### src/rtl/ccff_bitstream_loader.sv
// ccff_bitstream_loader
// Serialises host words LSB-first onto the tile configuration chain
// (ccff_head -> ... -> ccff_tail), issuing one chain shift per prog_clk
// cycle through prog_clk_en.
// Optional feature macro: CCFF_READBACK_EN adds a VERIFY pass that
// recirculates the chain once and compares ones-counts of what was shifted
// in against what comes back out of ccff_tail.
module ccff_bitstream_loader #(
    parameter int CHAIN_LEN = 128,
    parameter int WORD_W    = 8
) (
    input  logic              prog_clk,
    input  logic              reset,
    input  logic              cfg_start,
    input  logic              word_valid,
    input  logic [WORD_W-1:0] word_data,
    output logic              word_ready,
    output logic              ccff_head,
    output logic              prog_clk_en,
    input  logic              ccff_tail,
    output logic              busy,
    output logic              done,
    output logic              tail_err
);

    localparam int NWORDS = (CHAIN_LEN + WORD_W - 1) / WORD_W;
    localparam int CNT_W  = $clog2(CHAIN_LEN + 1);
    localparam int WC_W   = $clog2(NWORDS + 1);
    localparam int SC_W   = $clog2(WORD_W + 1);

    localparam logic [CNT_W-1:0] LAST_BIT  = CNT_W'(CHAIN_LEN - 1);
    localparam logic [WC_W-1:0]  WORDS_MAX = WC_W'(NWORDS);
    localparam logic [SC_W-1:0]  SR_FULL   = SC_W'(WORD_W);

    typedef enum logic [1:0] {
        ST_IDLE   = 2'd0,
        ST_SHIFT  = 2'd1,
        ST_VERIFY = 2'd2,
        ST_DONE   = 2'd3
    } state_t;

    state_t            state_q,    state_d;
    logic [WORD_W-1:0] buf_q,      buf_d;
    logic              buf_full_q, buf_full_d;
    logic [WORD_W-1:0] sr_q,       sr_d;
    logic [SC_W-1:0]   sr_cnt_q,   sr_cnt_d;
    logic [CNT_W-1:0]  bit_cnt_q,  bit_cnt_d;
    logic [WC_W-1:0]   words_q,    words_d;
    logic              busy_q,     busy_d;
    logic              done_q,     done_d;

    // A chain shift happens whenever SHIFT holds at least one unsent bit.
    logic shifting;
    logic take;
    logic last_shift;

    assign shifting   = (state_q == ST_SHIFT) && (sr_cnt_q != '0);
    assign word_ready = (state_q == ST_SHIFT) && !buf_full_q && (words_q < WORDS_MAX);
    assign take       = word_valid && word_ready;
    assign last_shift = shifting && (bit_cnt_q == LAST_BIT);
    assign busy       = busy_q;
    assign done       = done_q;

`ifdef CCFF_READBACK_EN
    logic [CNT_W-1:0] ones_sent_q, ones_sent_d;
    logic [CNT_W-1:0] ones_seen_q, ones_seen_d;
    logic             tail_err_q,  tail_err_d;

    // During VERIFY the chain output is fed straight back so the image is restored.
    assign prog_clk_en = shifting || (state_q == ST_VERIFY);
    assign ccff_head   = shifting ? sr_q[0] : ((state_q == ST_VERIFY) ? ccff_tail : 1'b0);
    assign tail_err    = tail_err_q;
`else
    wire unused_tail = ccff_tail;

    assign prog_clk_en = shifting;
    assign ccff_head   = shifting ? sr_q[0] : 1'b0;
    assign tail_err    = 1'b0;
`endif

    // Next-state logic for the FSM, word buffer, shift register and counters.
    always_comb begin
        state_d    = state_q;
        buf_d      = buf_q;
        buf_full_d = buf_full_q;
        sr_d       = sr_q;
        sr_cnt_d   = sr_cnt_q;
        bit_cnt_d  = bit_cnt_q;
        words_d    = words_q;
        busy_d     = busy_q;
        done_d     = done_q;
`ifdef CCFF_READBACK_EN
        ones_sent_d = ones_sent_q;
        ones_seen_d = ones_seen_q;
        tail_err_d  = tail_err_q;
`endif
        case (state_q)
            ST_IDLE: begin
                if (cfg_start) begin
                    state_d    = ST_SHIFT;
                    buf_full_d = 1'b0;
                    sr_cnt_d   = '0;
                    bit_cnt_d  = '0;
                    words_d    = '0;
                    busy_d     = 1'b1;
`ifdef CCFF_READBACK_EN
                    ones_sent_d = '0;
                    ones_seen_d = '0;
                    tail_err_d  = 1'b0;
`endif
                end
            end
            ST_SHIFT: begin
                if (shifting) begin
                    sr_d      = sr_q >> 1;
                    sr_cnt_d  = sr_cnt_q - SC_W'(1);
                    bit_cnt_d = bit_cnt_q + CNT_W'(1);
`ifdef CCFF_READBACK_EN
                    ones_sent_d = ones_sent_q + CNT_W'(sr_q[0]);
`endif
                end
                // Refill on the edge that empties the shift register: no bubble.
                if ((sr_cnt_q <= SC_W'(1)) && buf_full_q) begin
                    sr_d       = buf_q;
                    sr_cnt_d   = SR_FULL;
                    buf_full_d = 1'b0;
                end
                if (take) begin
                    buf_d      = word_data;
                    buf_full_d = 1'b1;
                    words_d    = words_q + WC_W'(1);
                end
                // Chain is full: padding bits of the final word are dropped.
                if (last_shift) begin
                    sr_cnt_d   = '0;
                    buf_full_d = 1'b0;
                    bit_cnt_d  = '0;
`ifdef CCFF_READBACK_EN
                    state_d    = ST_VERIFY;
`else
                    state_d    = ST_DONE;
                    done_d     = 1'b1;
`endif
                end
            end
`ifdef CCFF_READBACK_EN
            ST_VERIFY: begin
                bit_cnt_d   = bit_cnt_q + CNT_W'(1);
                ones_seen_d = ones_seen_q + CNT_W'(ccff_tail);
                if (bit_cnt_q == LAST_BIT) begin
                    state_d    = ST_DONE;
                    done_d     = 1'b1;
                    tail_err_d = (ones_seen_q + CNT_W'(ccff_tail)) != ones_sent_q;
                end
            end
`endif
            ST_DONE: begin
                state_d = ST_IDLE;
                busy_d  = 1'b0;
                done_d  = 1'b0;
            end
            default: begin
                state_d = ST_IDLE;
                busy_d  = 1'b0;
                done_d  = 1'b0;
            end
        endcase
    end

    // State registers; reset aborts any load immediately.
    always_ff @(posedge prog_clk or posedge reset) begin
        if (reset) begin
            state_q    <= ST_IDLE;
            buf_q      <= '0;
            buf_full_q <= 1'b0;
            sr_q       <= '0;
            sr_cnt_q   <= '0;
            bit_cnt_q  <= '0;
            words_q    <= '0;
            busy_q     <= 1'b0;
            done_q     <= 1'b0;
`ifdef CCFF_READBACK_EN
            ones_sent_q <= '0;
            ones_seen_q <= '0;
            tail_err_q  <= 1'b0;
`endif
        end else begin
            state_q    <= state_d;
            buf_q      <= buf_d;
            buf_full_q <= buf_full_d;
            sr_q       <= sr_d;
            sr_cnt_q   <= sr_cnt_d;
            bit_cnt_q  <= bit_cnt_d;
            words_q    <= words_d;
            busy_q     <= busy_d;
            done_q     <= done_d;
`ifdef CCFF_READBACK_EN
            ones_sent_q <= ones_sent_d;
            ones_seen_q <= ones_seen_d;
            tail_err_q  <= tail_err_d;
`endif
        end
    end

endmodule

### config.mk
export PLATFORM = ihp-sg13g2
export DESIGN_NAME = ccff_bitstream_loader
export DESIGN_NICKNAME = d
export VERILOG_FILES = /design/src/rtl/ccff_bitstream_loader.sv
export SDC_FILE = /design/constraint.sdc
export NUM_CORES = 1
export LEC_CHECK = 0
export CELL_PAD_IN_SITES_DETAIL_PLACEMENT = 1
export CELL_PAD_IN_SITES_GLOBAL_PLACEMENT = 1
export CORE_ASPECT_RATIO = 1.5
export CORE_MARGIN = 24
export CORE_UTILIZATION = 40
export CTS_CLUSTER_DIAMETER = 200
export DETAILED_ROUTE_END_ITERATION = 7
export DONT_BUFFER_PORTS = 1
export GPL_TIMING_DRIVEN = 0
export PLACE_DENSITY = 0.67
export SETUP_SLACK_MARGIN = 0.02
export SLEW_MARGIN = 20
export SYNTH_ARGS = -nofsm -noshare
export SYNTH_HDL_FRONTEND = slang
export SYNTH_SLANG_ARGS = --single-unit
### constraint.sdc
create_clock -name prog_clk -period 2.12 [get_ports prog_clk]
set_clock_uncertainty 0.2 [all_clocks]
set_input_delay 0.424 -clock prog_clk [delete_from_list [all_inputs] [get_ports prog_clk]]
set_output_delay 0.424 -clock prog_clk [all_outputs]
set_load 0.05 [all_outputs]
; ---- Yosys cells after proc, flatten, opt, wreduce, memory -nomap -nowiden
; Cells that the tools add are included.
; Widths: inputs -> output; s select.
[op_classes]
n_addsub = 3
order_cmp = 2
n_eq_ne = 8
muxes = 27
bitwise = 2
n_reduce_logical = 20
[ops]
columns = op, count
row1 = $mux 8, 5
row2 = $mux 4, 4
row3 = $pmux 8 s2, 1
row4 = $reduce_and 3->1, 4
row5 = $mux 5, 2
row6 = $pmux 5 s2, 1
row7 = $reduce_and 2->1, 5
row8 = $add 8x1->8 const B, 1
row9 = $eq 8x7->1 const B, 1
row10 = $ne 4x3->1 const B, 2
row11 = $pmux 4 s2, 1
row12 = $mux 1, 7
row13 = $logic_and 1x1->1, 6
row14 = $ne 2x2->1 const B, 3
row15 = $pmux 1 s2, 3
row16 = $add 5x1->5 const B, 1
row17 = $lt 5x5->1 const B, 1
row18 = $le 4x1->1 const B, 1
row19 = $mux 2, 2
row20 = $pmux 2 s2, 1
row21 = $reduce_bool 2->1, 2
row22 = $reduce_bool 4->1, 1
row23 = $sub 4x1->4 const B, 1
row24 = $ne 3x3->1 const B, 1
row25 = other kinds (4), 5
[totals]
regBits = 38
input_bits = 13
output_inout_bits = 6
wordCells = 71

; ---- Logic depth before layout (Yosys ltp)
; Gate-level depths: netlist of run 1.
[logic_depth]
depth_word = 7
ltp_mapped = 7
ltp_nobuf = 5

; ---- Worst setup path before layout of run 1
; Ideal clock, no wire load.
[synth_timing]
path_kind = reg2out
start = register state_q[0]
end = output ccff_head
arrival_time_ns = 0.860
required_ns = 1.496
path_slack_ns = 0.636
path_stages_with_launch = 5
n_path_buf = 1
cell_sequence = dfrbpq_1 > nor2b_2 > and2_1 > buf_8 > and2_1
[synth_between]
elab_chain_len = 3
[synth_lines]
columns = element, line_no
row1 = start: declaration, 42  ; state_t state_q, state_d;
row2 = start signal: assignment, 188  ; state_q <= state_d;
row3 = $eq 2x1->1, 57  ; assign shifting = (state_q == ST_SHIFT) && (sr_cnt_q != '0);
row4 = $logic_and 1x1->1, 57
row5 = net prog_clk_en, 19  ; output logic prog_clk_en,
row6 = $mux 1, 77  ; assign ccff_head = shifting ? sr_q[0] : 1'b0;
row7 = end: declaration, 18  ; output logic ccff_head,
; The timed path passes the listed nets, and every way through them passes these cells.

; ---- Worst setup path after layout of run 1
; Ends and elaborated chain as after synthesis.

==> qor.json, run 1 <==
{
  "critPathKind": "reg2out",
  "die_width_um": 121,
  "grt_peak_use_layer": "Metal2",
  "n_tap_cell": 0,
  "postSynthCellCount": 160,
  "post_synth.cell_area_avg_sq_um": 20.1,
  "coreArea_sq_um": 7720,
  "antenna_cells_inserted": 0,
  "cts_hold_buffers": 0,
  "synth_fp_nets": 173,
  "worstSetupStartpointType": "flop",
  "cts_setup_buffers": 0,
  "tritoncts.num_buffers": 9,
  "clock_latency_ns": 0.22,
  "path_clk_slew_ns": 0.04,
  "synth-seq-area-share_pct": 57.8,
  "design.portCount": 19,
  "ys_types": 28,
  "die_area_sq_um": 19100,
  "final_layout_size_suffix_gt1_share_pct": 8.84,
  "total_leakage_power_uw": 0.267,
  "status": "completed",
  "finish.cell_count_without_fillers": 181,
  "netlist_area_sq_um": 3220,
  "dr_total_vias": 1258,
  "fmax_mhz": 517,
  "cts_max_level": 3,
  "global_route.overflow_total": 0,
  "metal2_usage_grt_pct": 12.2,
  "port_buffers": 0,
  "critPathRequiredTime_ns": 1.50,
  "worst_setup_end_kind": "output port",
  "final.min_clock_period_ns": 1.93,
  "dp_cells": 170,
  "yosys_warnings": 1,
  "wl_um": 5680,
  "remaining_drc_errors": 0,
  "via_count_of_the_first_global_routing_pass": 1327,
  "final.period_utilization_pct": 91.2,
  "setup_viols_final": 0,
  "tritoncts": "done",
  "hold_violations": 0,
  "wire_length_of_the_first_global_routing_pass_um": 8920,
  "grt_setup_unrepaired": "no",
  "routabilityCongestion": 0.460,
  "dr.first_iter.drc_count": 75,
  "vias_per_cell": 6.95,
  "report.final.slew_viol_count": 0,
  "wire_per_inst_um": 31.4,
  "cts.path.max_buffers": 2,
  "timing.critical_path.fanout_max": 8,
  "worst-endpoint-arrival_ns": 1.31,
  "core.rowCount": 28,
  "nets": 194,
  "drv_cap": 0,
  "cts.sink_count": 38,
  "clock_tree.root_cell": "sg13g2_buf_4",
  "synth.ff_latch_count": 38,
  "grtUsagemetal3_pct": 6.47,
  "vdd_drop_max_mv": 2.80,
  "detailedPlacementHpwl_um": 4340,
  "power-per-cell-area_nw_per_um2": 745,
  "groute.layer.metal4.usage_pct": 0,
  "drt.antenna.violating_nets": 0,
  "final.fill_count": 521,
  "syn2layout_area_growth_pct": 6.65,
  "antenna_violations_before_repair": 0,
  "drt-pass1-iter-count": 4,
  "die_h_um": 158,
  "max-slew-margin-rel_pct": 86.6,
  "max_fanout_violation_count": 0,
  "cts.repair.resized": 0,
  "global_route.usage.total_pct": 4.49,
  "fin_tns_setup_ns": 0,
  "max_slew.worst_pin.slew_ns": 0.335,
  "whs_ns": 0.0931,
  "floorplan.initialDensity_pct": 41.7,
  "min-delay-path-class": "reg2reg",
  "grt_max_degree": 9
}
state kept, by name, indices dropped and copies added, names as in the netlist:
name        count
state_q         2
sr_q            8
buf_full_q      1
buf_q           8
bit_cnt_q       8
busy            1
done            1
sr_cnt_q        4
words_q         5
cell type report:
| type | instances | area, sq um | area share (%) |
|---|---|---|---|
| Sequential cell | 38 | 1860 | 54.2 |
| Tie cell | 1 | 7.26 | 0.211 |
| Timing Repair Buffer | 10 | 72.6 | 2.11 |
| Clock buffer | 9 | 131 | 3.80 |
| Buffer | 7 | 68.9 | 2.01 |
| Clock inverter | 2 | 10.9 | 0.317 |
| Multi-Input combinational cell | 110 | 1260 | 36.7 |
| Inverter | 4 | 21.8 | 0.634 |
kinds of logic (layout without fill, tap and decap cells):
family | count (synthesis) | after routing | synth area share [%]
other | 1 | 1 | 0.225
XOR/XNOR | 3 | 3 | 1.35
buffers and inverters | 11 | 32 | 2.82
multiplexers | 25 | 25 | 14.1
flip-flops | 38 | 38 | 57.8
AO/OA/AOI/OAI | 26 | 26 | 7.88
AND/OR/NAND/NOR | 56 | 56 | 15.8
cell usage after synthesis:
cell / instances / area (sq um)
sg13g2_nor2b_2: 1 / 12.7
sg13g2_tielo: 1 / 7.26
sg13g2_buf_1: 5 / 36.3
sg13g2_nand2_2: 1 / 10.9
sg13g2_and2_1: 4 / 36.3
sg13g2_buf_8: 1 / 23.6
sg13g2_nand4_1: 2 / 21.8
sg13g2_nand2b_1: 2 / 18.1
sg13g2_xor2_1: 3 / 43.5
sg13g2_dfrbpq_1: 38 / 1860
sg13g2_a21o_1: 3 / 38.1
sg13g2_and3_1: 5 / 63.5
sg13g2_or2_1: 1 / 9.07
sg13g2_or2_2: 1 / 10.9
sg13g2_a21oi_1: 2 / 18.1
sg13g2_and4_1: 1 / 14.5
sg13g2_nor2_1: 15 / 109
sg13g2_a22oi_1: 4 / 43.4
sg13g2_buf_2: 1 / 9.07
sg13g2_nand3_1: 9 / 81.6
sg13g2_nand2_1: 11 / 79.8
sg13g2_nor3_1: 1 / 9.07
sg13g2_and4_2: 1 / 16.3
sg13g2_mux2_2: 1 / 20.0
sg13g2_mux2_1: 24 / 435
sg13g2_or4_1: 1 / 14.5
sg13g2_inv_1: 4 / 21.8
sg13g2_o21ai_1: 17 / 154
worst max-delay path, stage by stage, from the launching register on:
cell             delay [ns]
sg13g2_dfrbpq_1        0.24
sg13g2_nor2b_2         0.16
sg13g2_buf_1           0.18
sg13g2_and2_1          0.15
sg13g2_buf_8           0.10
sg13g2_and2_1          0.24
worst paths after layout:
| check | end | startpoint | slack (ns) | cells after the start |
|---|---|---|---|---|
| setup reg to reg | buf_q[1]$_DFFE_PP0P_ | state_q[0]$_DFFE_PP0P_ | 0.36 | 7 |
| min in group asynchronous | bit_cnt_q[2]$_DFFE_PP0P_ | reset | 0.37 | 2 |
| max in group asynchronous | buf_q[2]$_DFFE_PP0P_ | reset | 1.02 | 3 |
| hold / removal | bit_cnt_q[7]$_DFFE_PP0P_ | bit_cnt_q[7]$_DFFE_PP0P_ | 0.09 | 1 |
| hold reg to reg | bit_cnt_q[7]$_DFFE_PP0P_ | bit_cnt_q[7]$_DFFE_PP0P_ | 0.09 | 1 |
| setup / recovery | ccff_head | state_q[0]$_DFFE_PP0P_ | 0.19 | 5 |
power by group:
group	internal [uW]	switching (uW)	total, uW
registers	1400	170	1570
logic	347	321	668
clock network	158	162	321
cells in the final DEF (no fill, tap or decap):
master | synthesis | layout
sg13g2_a21o_1 | 3 | 3
sg13g2_a21oi_1 | 2 | 2
sg13g2_a22oi_1 | 4 | 4
sg13g2_and2_1 | 4 | 4
sg13g2_and3_1 | 5 | 5
sg13g2_and4_1 | 1 | 1
sg13g2_and4_2 | 1 | 1
sg13g2_buf_1 | 5 | 15
sg13g2_buf_2 | 1 | 1
sg13g2_buf_4 | 0 | 9
sg13g2_buf_8 | 1 | 1
sg13g2_dfrbpq_1 | 38 | 38
sg13g2_inv_1 | 4 | 6
sg13g2_mux2_1 | 24 | 24
sg13g2_mux2_2 | 1 | 1
sg13g2_nand2_1 | 11 | 11
sg13g2_nand2_2 | 1 | 1
sg13g2_nand2b_1 | 2 | 2
sg13g2_nand3_1 | 9 | 9
sg13g2_nand4_1 | 2 | 2
sg13g2_nor2_1 | 15 | 15
sg13g2_nor2b_2 | 1 | 1
sg13g2_nor3_1 | 1 | 1
sg13g2_o21ai_1 | 17 | 17
sg13g2_or2_1 | 1 | 1
sg13g2_or2_2 | 1 | 1
sg13g2_or4_1 | 1 | 1
sg13g2_tielo | 1 | 1
sg13g2_xor2_1 | 3 | 3
through the flow:
stage / cell area (sq um) / total power, uW / setup WS (ns) / util, %
after detailed placement: 3290 / 2250 / 0.341 / 42.6
final: 3430 / 2560 / 0.188 / 44.5
after CTS: 3430 / 2580 / 0.154 / 44.5
after global placement: 3220 / 2190 / 0.389 / 41.7
after global routing: 3430 / 2700 / 0.0513 / 44.5
after floorplan: 3220 / 2090 / 0.627 / -
routing by layer:
| metal | part of all wire [%] | vias to the layer above | routed length [um] |
|---|---|---|---|
| Metal5 | 0 | - | 0 |
| Metal4 | 2.4 | 0 | 139 |
| Metal3 | 42 | 18 | 2400 |
| Metal2 | 55 | 606 | 3140 |
| Metal1 | - | 634 | - |
Power figures use the tool's default switching activity.
==> inputs of run 2 (changes only) <==
--- a/config.mk
+++ b/config.mk
@@ -10,6 +10,7 @@
 export CORE_ASPECT_RATIO = 1.5
 export CORE_MARGIN = 24
 export CORE_UTILIZATION = 40
+export CTS_BUF_LIST = sg13g2_buf_8
 export CTS_CLUSTER_DIAMETER = 200
 export DETAILED_ROUTE_END_ITERATION = 7
 export DONT_BUFFER_PORTS = 1
==> run 2 against run 1 <==
Combinational power up 0.6%. Critical endpoint unchanged. Utilization up 1.1 points. Final area up 2.4%. Total power up 7.4%. Worst hold slack worse by 0.0034 ns. Register-to-register slack about the same.
==> qor.json, run 2 (synthesis gave the netlist of run 1 again) <==
{
  "critical-path-top-cell-by-count": "sg13g2_and2_1",
  "floorplan.initialDensity_pct": 41.7,
  "design.portCount": 19,
  "power_consumption_uw": 2750,
  "most-common-layout-cells": "sg13g2_dfrbpq_1, sg13g2_mux2_1, sg13g2_o21ai_1, sg13g2_buf_1, sg13g2_nor2_1",
  "vias_per_cell": 6.98,
  "crit_chain": "nor2b_2 > buf_1 > and2_1 > buf_8 > and2_1",
  "core.rowCount": 28,
  "worst_setup_end_kind": "output port",
  "cts_setup_buffers": 0,
  "cts.sink_count": 38,
  "global_route.usage.total_pct": 4.50,
  "report.final.slew_viol_count": 0,
  "total_leakage_power_uw": 0.265,
  "remaining_drc_errors": 0,
  "critPathKind": "reg2out",
  "coreArea_sq_um": 7720,
  "layout.cells.most_common": "sg13g2_dfrbpq_1",
  "cts_max_level": 3,
  "via_count_of_the_first_global_routing_pass": 1320,
  "grt_max_degree": 9,
  "routabilityCongestion": 0.460,
  "clock_latency_ns": 0.17,
  "setup_viols_final": 0,
  "critical_path.startpoint": "state_q[0]$_DFFE_PP0P_",
  "max_slew.worst_pin.slew_ns": 0.334,
  "path_clk_slew_ns": 0.03,
  "cts_hold_buffers": 0,
  "syn2layout_area_growth_pct": 9.18,
  "antenna_violations_before_repair": 0,
  "tritoncts.num_buffers": 9,
  "wire_per_inst_um": 31.5,
  "worstSetupStartpointType": "flop",
  "hold_violations": 0,
  "die_h_um": 158,
  "wl_um": 5710,
  "fin_tns_setup_ns": 0,
  "max_fanout_violation_count": 0,
  "power-per-cell-area_nw_per_um2": 781,
  "antenna_cells_inserted": 0,
  "fmax_mhz": 529,
  "final.min_clock_period_ns": 1.89,
  "finish.cell_count_without_fillers": 181,
  "timing.rr.start": "state_q[0]$_DFFE_PP0P_",
  "clock_tree.root_cell": "sg13g2_buf_8",
  "worst-r2r-setup-slack_ns": 0.35,
  "worst-endpoint-arrival_ns": 1.27,
  "r2r_end": "buf_q[1]$_DFFE_PP0P_",
  "cp_slowest_stage_delay_ns": 0.24,
  "final.period_utilization_pct": 89.1,
  "vdd_drop_max_mv": 5.28,
  "die_width_um": 121,
  "status": "completed",
  "grt_setup_unrepaired": "no",
  "max-slew-margin-rel_pct": 86.7,
  "drt-pass1-iter-count": 4,
  "min-delay-path-class": "reg2reg",
  "detailedPlacementHpwl_um": 4340,
  "port_buffers": 0,
  "biggest_registers_after_layout": "bit_cnt_q (8), buf_q (8), sr_q (8)",
  "wire_length_of_the_first_global_routing_pass_um": 8940,
  "critPathRequiredTime_ns": 1.50,
  "final.fill_count": 510,
  "dr_total_vias": 1263,
  "dp_cells": 170,
  "cts.path.max_buffers": 2,
  "global_route.overflow_total": 0,
  "die_area_sq_um": 19100,
  "drt.antenna.violating_nets": 0,
  "drv_cap": 0,
  "tritoncts": "done",
  "timing.critical_path.fanout_max": 8,
  "endpoint": "ccff_head",
  "final_layout_size_suffix_gt1_share_pct": 8.84,
  "cts.repair.resized": 0,
  "r2r.worst_path.cells": 7,
  "dr.first_iter.drc_count": 80,
  "n_tap_cell": 0,
  "nets": 194,
  "critPathSlowestCell": "sg13g2_dfrbpq_1"
}
==> run 2: routing by layer <==
metal | global-route usage, % | up-vias | part of all wire (%) | wire length (um)
Metal2 | 12.3 | 619 | 57 | 3230
Metal4 | 0 | 0 | 0.82 | 47
Metal5 | 0 | - | 0 | 0
Metal1 | - | 633 | - | -
Metal3 | 6.40 | 11 | 43 | 2430
==> run 2: report_power, final <==
group          switching (uW)  internal [uW]  total [uW]
Sequential                169           1400        1570
Clock                     189            314         503
Combinational             324            347         672
Total                     683           2060        2750
==> run 2: worst min path at each step <==
stage,start,to,cells past startpoint
3_5_place_dp,bit_cnt_q[7]$_DFFE_PP0P_,bit_cnt_q[7]$_DFFE_PP0P_,1
4_1_cts,bit_cnt_q[7]$_DFFE_PP0P_,bit_cnt_q[7]$_DFFE_PP0P_,1
2_1_floorplan,bit_cnt_q[7]$_DFFE_PP0P_,bit_cnt_q[7]$_DFFE_PP0P_,1
5_1_grt,bit_cnt_q[7]$_DFFE_PP0P_,bit_cnt_q[7]$_DFFE_PP0P_,1
3_3_place_gp,bit_cnt_q[7]$_DFFE_PP0P_,bit_cnt_q[7]$_DFFE_PP0P_,1
6_report,bit_cnt_q[7]$_DFFE_PP0P_,bit_cnt_q[7]$_DFFE_PP0P_,1
==> run 2: through the flow <==
step           instance area (sq um)  worst slack (ns)  util, %  hold slack (ns)
2_1_floorplan                   3220             0.627        -           0.0597
3_3_place_gp                    3220             0.389     41.7           0.0711
3_5_place_dp                    3290             0.341     42.6           0.0844
4_1_cts                         3520             0.218     45.5           0.0940
5_1_grt                         3520             0.128     45.5            0.100
6_report                        3520             0.231     45.5           0.0897
==> run 2: cell type report <==
| cell class | count | area (sq um) | area share [%] |
|---|---|---|---|
| inverters | 4 | 21.8 | 0.619 |
| tie cells | 1 | 7.26 | 0.206 |
| plain buffers | 7 | 68.9 | 1.96 |
| repair buffers | 10 | 72.6 | 2.06 |
| multi-input cells | 110 | 1260 | 35.9 |
| clock buffers | 9 | 212 | 6.04 |
| flip-flops and latches | 38 | 1860 | 52.9 |
| clock inverters | 2 | 10.9 | 0.310 |
==> run 2: critical path, delay by kind of cell (launching register included) <==
kind,cells,cell delay [ns]
flops,1,0.24
buf+inv,2,0.29
simple gates,3,0.56
==> inputs of run 3 (changes only) <==
--- a/config.mk
+++ b/config.mk
@@ -7,7 +7,7 @@
 export LEC_CHECK = 0
 export CELL_PAD_IN_SITES_DETAIL_PLACEMENT = 1
 export CELL_PAD_IN_SITES_GLOBAL_PLACEMENT = 1
-export CORE_ASPECT_RATIO = 1.5
+export CORE_ASPECT_RATIO = 2
 export CORE_MARGIN = 24
 export CORE_UTILIZATION = 40
 export CTS_BUF_LIST = sg13g2_buf_8
==> run 3 against run 2 <==
Die area is 1.8% higher. Register-to-register slack worse by 0.04 ns. Sequential power barely moved. Final area unchanged. Total power increased by 0.32%. Critical path type unchanged. Maximum frequency grew 1.4%. Utilization is 0.35 points higher. Global-route usage up 0.10 points. Worst hold slack got worse by 0.0048 ns. Highest routed layer unchanged.
==> qor.json, run 3 (synthesis gave the netlist of run 1 again) <==
{
  "grtUsagemetal3_pct": 6.46,
  "global_route.overflow_total": 0,
  "critical-path-top-cell-by-count": "sg13g2_and2_1",
  "nets": 194,
  "critPathKind": "reg2out",
  "antenna_violations_before_repair": 0,
  "critical-path-top-delay-family": "simple AND/OR/NAND/NOR gates",
  "cts_max_level": 3,
  "cts.sink_count": 38,
  "status": "completed",
  "groute.layer.metal4.usage_pct": 0,
  "metal2_usage_grt_pct": 12.7,
  "worst-r2r-setup-slack_ns": 0.31,
  "drt-pass1-iter-count": 4,
  "wire_length_of_the_first_global_routing_pass_um": 9440,
  "detailedPlacementHpwl_um": 4480,
  "grt_setup_unrepaired": "no",
  "max_slew.worst_pin.slew_ns": 0.375,
  "worstSetupStartpointType": "flop",
  "crit_chain": "nor2b_2 > buf_1 > and2_1 > buf_8 > and2_1",
  "postPlaceCellArea_sq_um": 3290,
  "layout.cells.most_common": "sg13g2_dfrbpq_1",
  "cp_slowest_stage_delay_ns": 0.25,
  "worst_hold_path.num_cells": 2,
  "timing.critical_path.fanout_max": 8,
  "hold_path_startpoint": "sr_q[7]$_DFFE_PP0P_",
  "syn2layout_area_growth_pct": 9.18,
  "worst-endpoint-arrival_ns": 1.24,
  "max_fanout_violation_count": 0,
  "biggest_registers_after_layout": "bit_cnt_q (8), buf_q (8), sr_q (8)",
  "path_clk_slew_ns": 0.03,
  "clock_latency_ns": 0.17,
  "final_area_sq_um": 3520,
  "via_count_of_the_first_global_routing_pass": 1345,
  "design.portCount": 19,
  "setup_viols_final": 0,
  "cts.path.max_buffers": 2,
  "report.final.slew_viol_count": 0,
  "antenna_cells_inserted": 0,
  "coreArea_sq_um": 7660,
  "whs_endpoint": "sr_q[7]$_DFFE_PP0P_",
  "max-slew-margin-rel_pct": 85.0,
  "worst_setup_end_kind": "output port",
  "finish.cell_count_without_fillers": 181,
  "critical_path.n_buffers_inverters": 2,
  "tritoncts.num_buffers": 9,
  "die_area_sq_um": 19500,
  "cts_hold_buffers": 0,
  "routabilityCongestion": 0.475,
  "hold_violations": 0,
  "final.min_clock_period_ns": 1.86,
  "drv_cap": 0,
  "cts_setup_buffers": 0,
  "fin_tns_setup_ns": 0,
  "power-per-cell-area_nw_per_um2": 783,
  "vdd_drop_max_mv": 3.52,
  "r2r_end": "buf_q[2]$_DFFE_PP0P_",
  "wire_per_inst_um": 32.1,
  "tritoncts": "done",
  "wl_um": 5820,
  "fmax_mhz": 537,
  "vias_per_cell": 6.92,
  "clock_tree.root_cell": "sg13g2_buf_8",
  "power_consumption_uw": 2750,
  "timing.rr.start": "state_q[0]$_DFFE_PP0P_",
  "total_leakage_power_uw": 0.264,
  "die_width_um": 111,
  "grt_max_degree": 9,
  "critPathRequiredTime_ns": 1.50,
  "dp_cells": 170,
  "r2r.worst_path.cells": 7,
  "most-common-layout-cells": "sg13g2_dfrbpq_1, sg13g2_mux2_1, sg13g2_o21ai_1, sg13g2_buf_1, sg13g2_nor2_1",
  "min-delay-path-class": "reg2reg",
  "final.fill_count": 499,
  "dr_total_vias": 1252,
  "dr.first_iter.drc_count": 74,
  "remaining_drc_errors": 0,
  "global_route.usage.total_pct": 4.60,
  "die_h_um": 175,
  "core.rowCount": 32,
  "grt_peak_use_layer": "Metal2",
  "cts.repair.resized": 0,
  "port_buffers": 0,
  "critPathSlowestCell": "sg13g2_dfrbpq_1",
  "n_tap_cell": 0,
  "drt.antenna.violating_nets": 0,
  "floorplan.initialDensity_pct": 42.0,
  "final.period_utilization_pct": 87.9,
  "final_layout_size_suffix_gt1_share_pct": 8.84
}
run 3: layout make-up:
class | instances | area, sq um | share of cell area [%]
Clock buffer | 9 | 212 | 6.04
Tie cell | 1 | 7.26 | 0.206
Clock inverter | 2 | 10.9 | 0.310
Buffer | 7 | 68.9 | 1.96
Inverter | 4 | 21.8 | 0.619
Timing Repair Buffer | 10 | 72.6 | 2.06
Multi-Input combinational cell | 110 | 1260 | 35.9
Sequential cell | 38 | 1860 | 52.9
run 3: worst register-to-register path, stage by stage, from the launching register on:
cell	delay, ns
sg13g2_dfrbpq_1	0.25
sg13g2_nor2b_2	0.16
sg13g2_buf_1	0.17
sg13g2_and3_1	0.15
sg13g2_buf_1	0.13
sg13g2_buf_2	0.15
sg13g2_buf_1	0.27
sg13g2_mux2_1	0.22
run 3: worst max path at each step:
stage                                 from                       end  slack [ns]  cells after the start
floorplan                            reset  bit_cnt_q[0]$_DFFE_PP0P_        0.63                      1
CTS                 state_q[0]$_DFFE_PP0P_                 ccff_head        0.22                      5
finish              state_q[0]$_DFFE_PP0P_                 ccff_head        0.26                      5
global placement                     reset      buf_q[7]$_DFFE_PP0P_        0.39                      1
global route        state_q[0]$_DFFE_PP0P_                 ccff_head        0.13                      5
detailed placement  state_q[0]$_DFFE_PP0P_      buf_q[6]$_DFFE_PP0P_        0.28                      7
run 3: stage by stage:
stage               worst slack (ns)  utilization (%)  hold slack, ns
floorplan                      0.627                -          0.0597
global placement               0.386             42.0          0.0687
detailed placement             0.278             43.0          0.0752
CTS                            0.222             45.9          0.0848
global route                   0.134             45.9          0.0916
finish                         0.258             45.9          0.0849
run 3: power breakdown:
part / internal, uW / switching (uW)
Sequential: 1400 / 172
Combinational: 347 / 328
Clock: 314 / 191
Total: 2060 / 692
run 3: metal layers:
metal,share of wire (%),wire length [um]
Metal2,57,3290
Metal4,3.7,213
Metal5,0,0
Metal3,40,2310
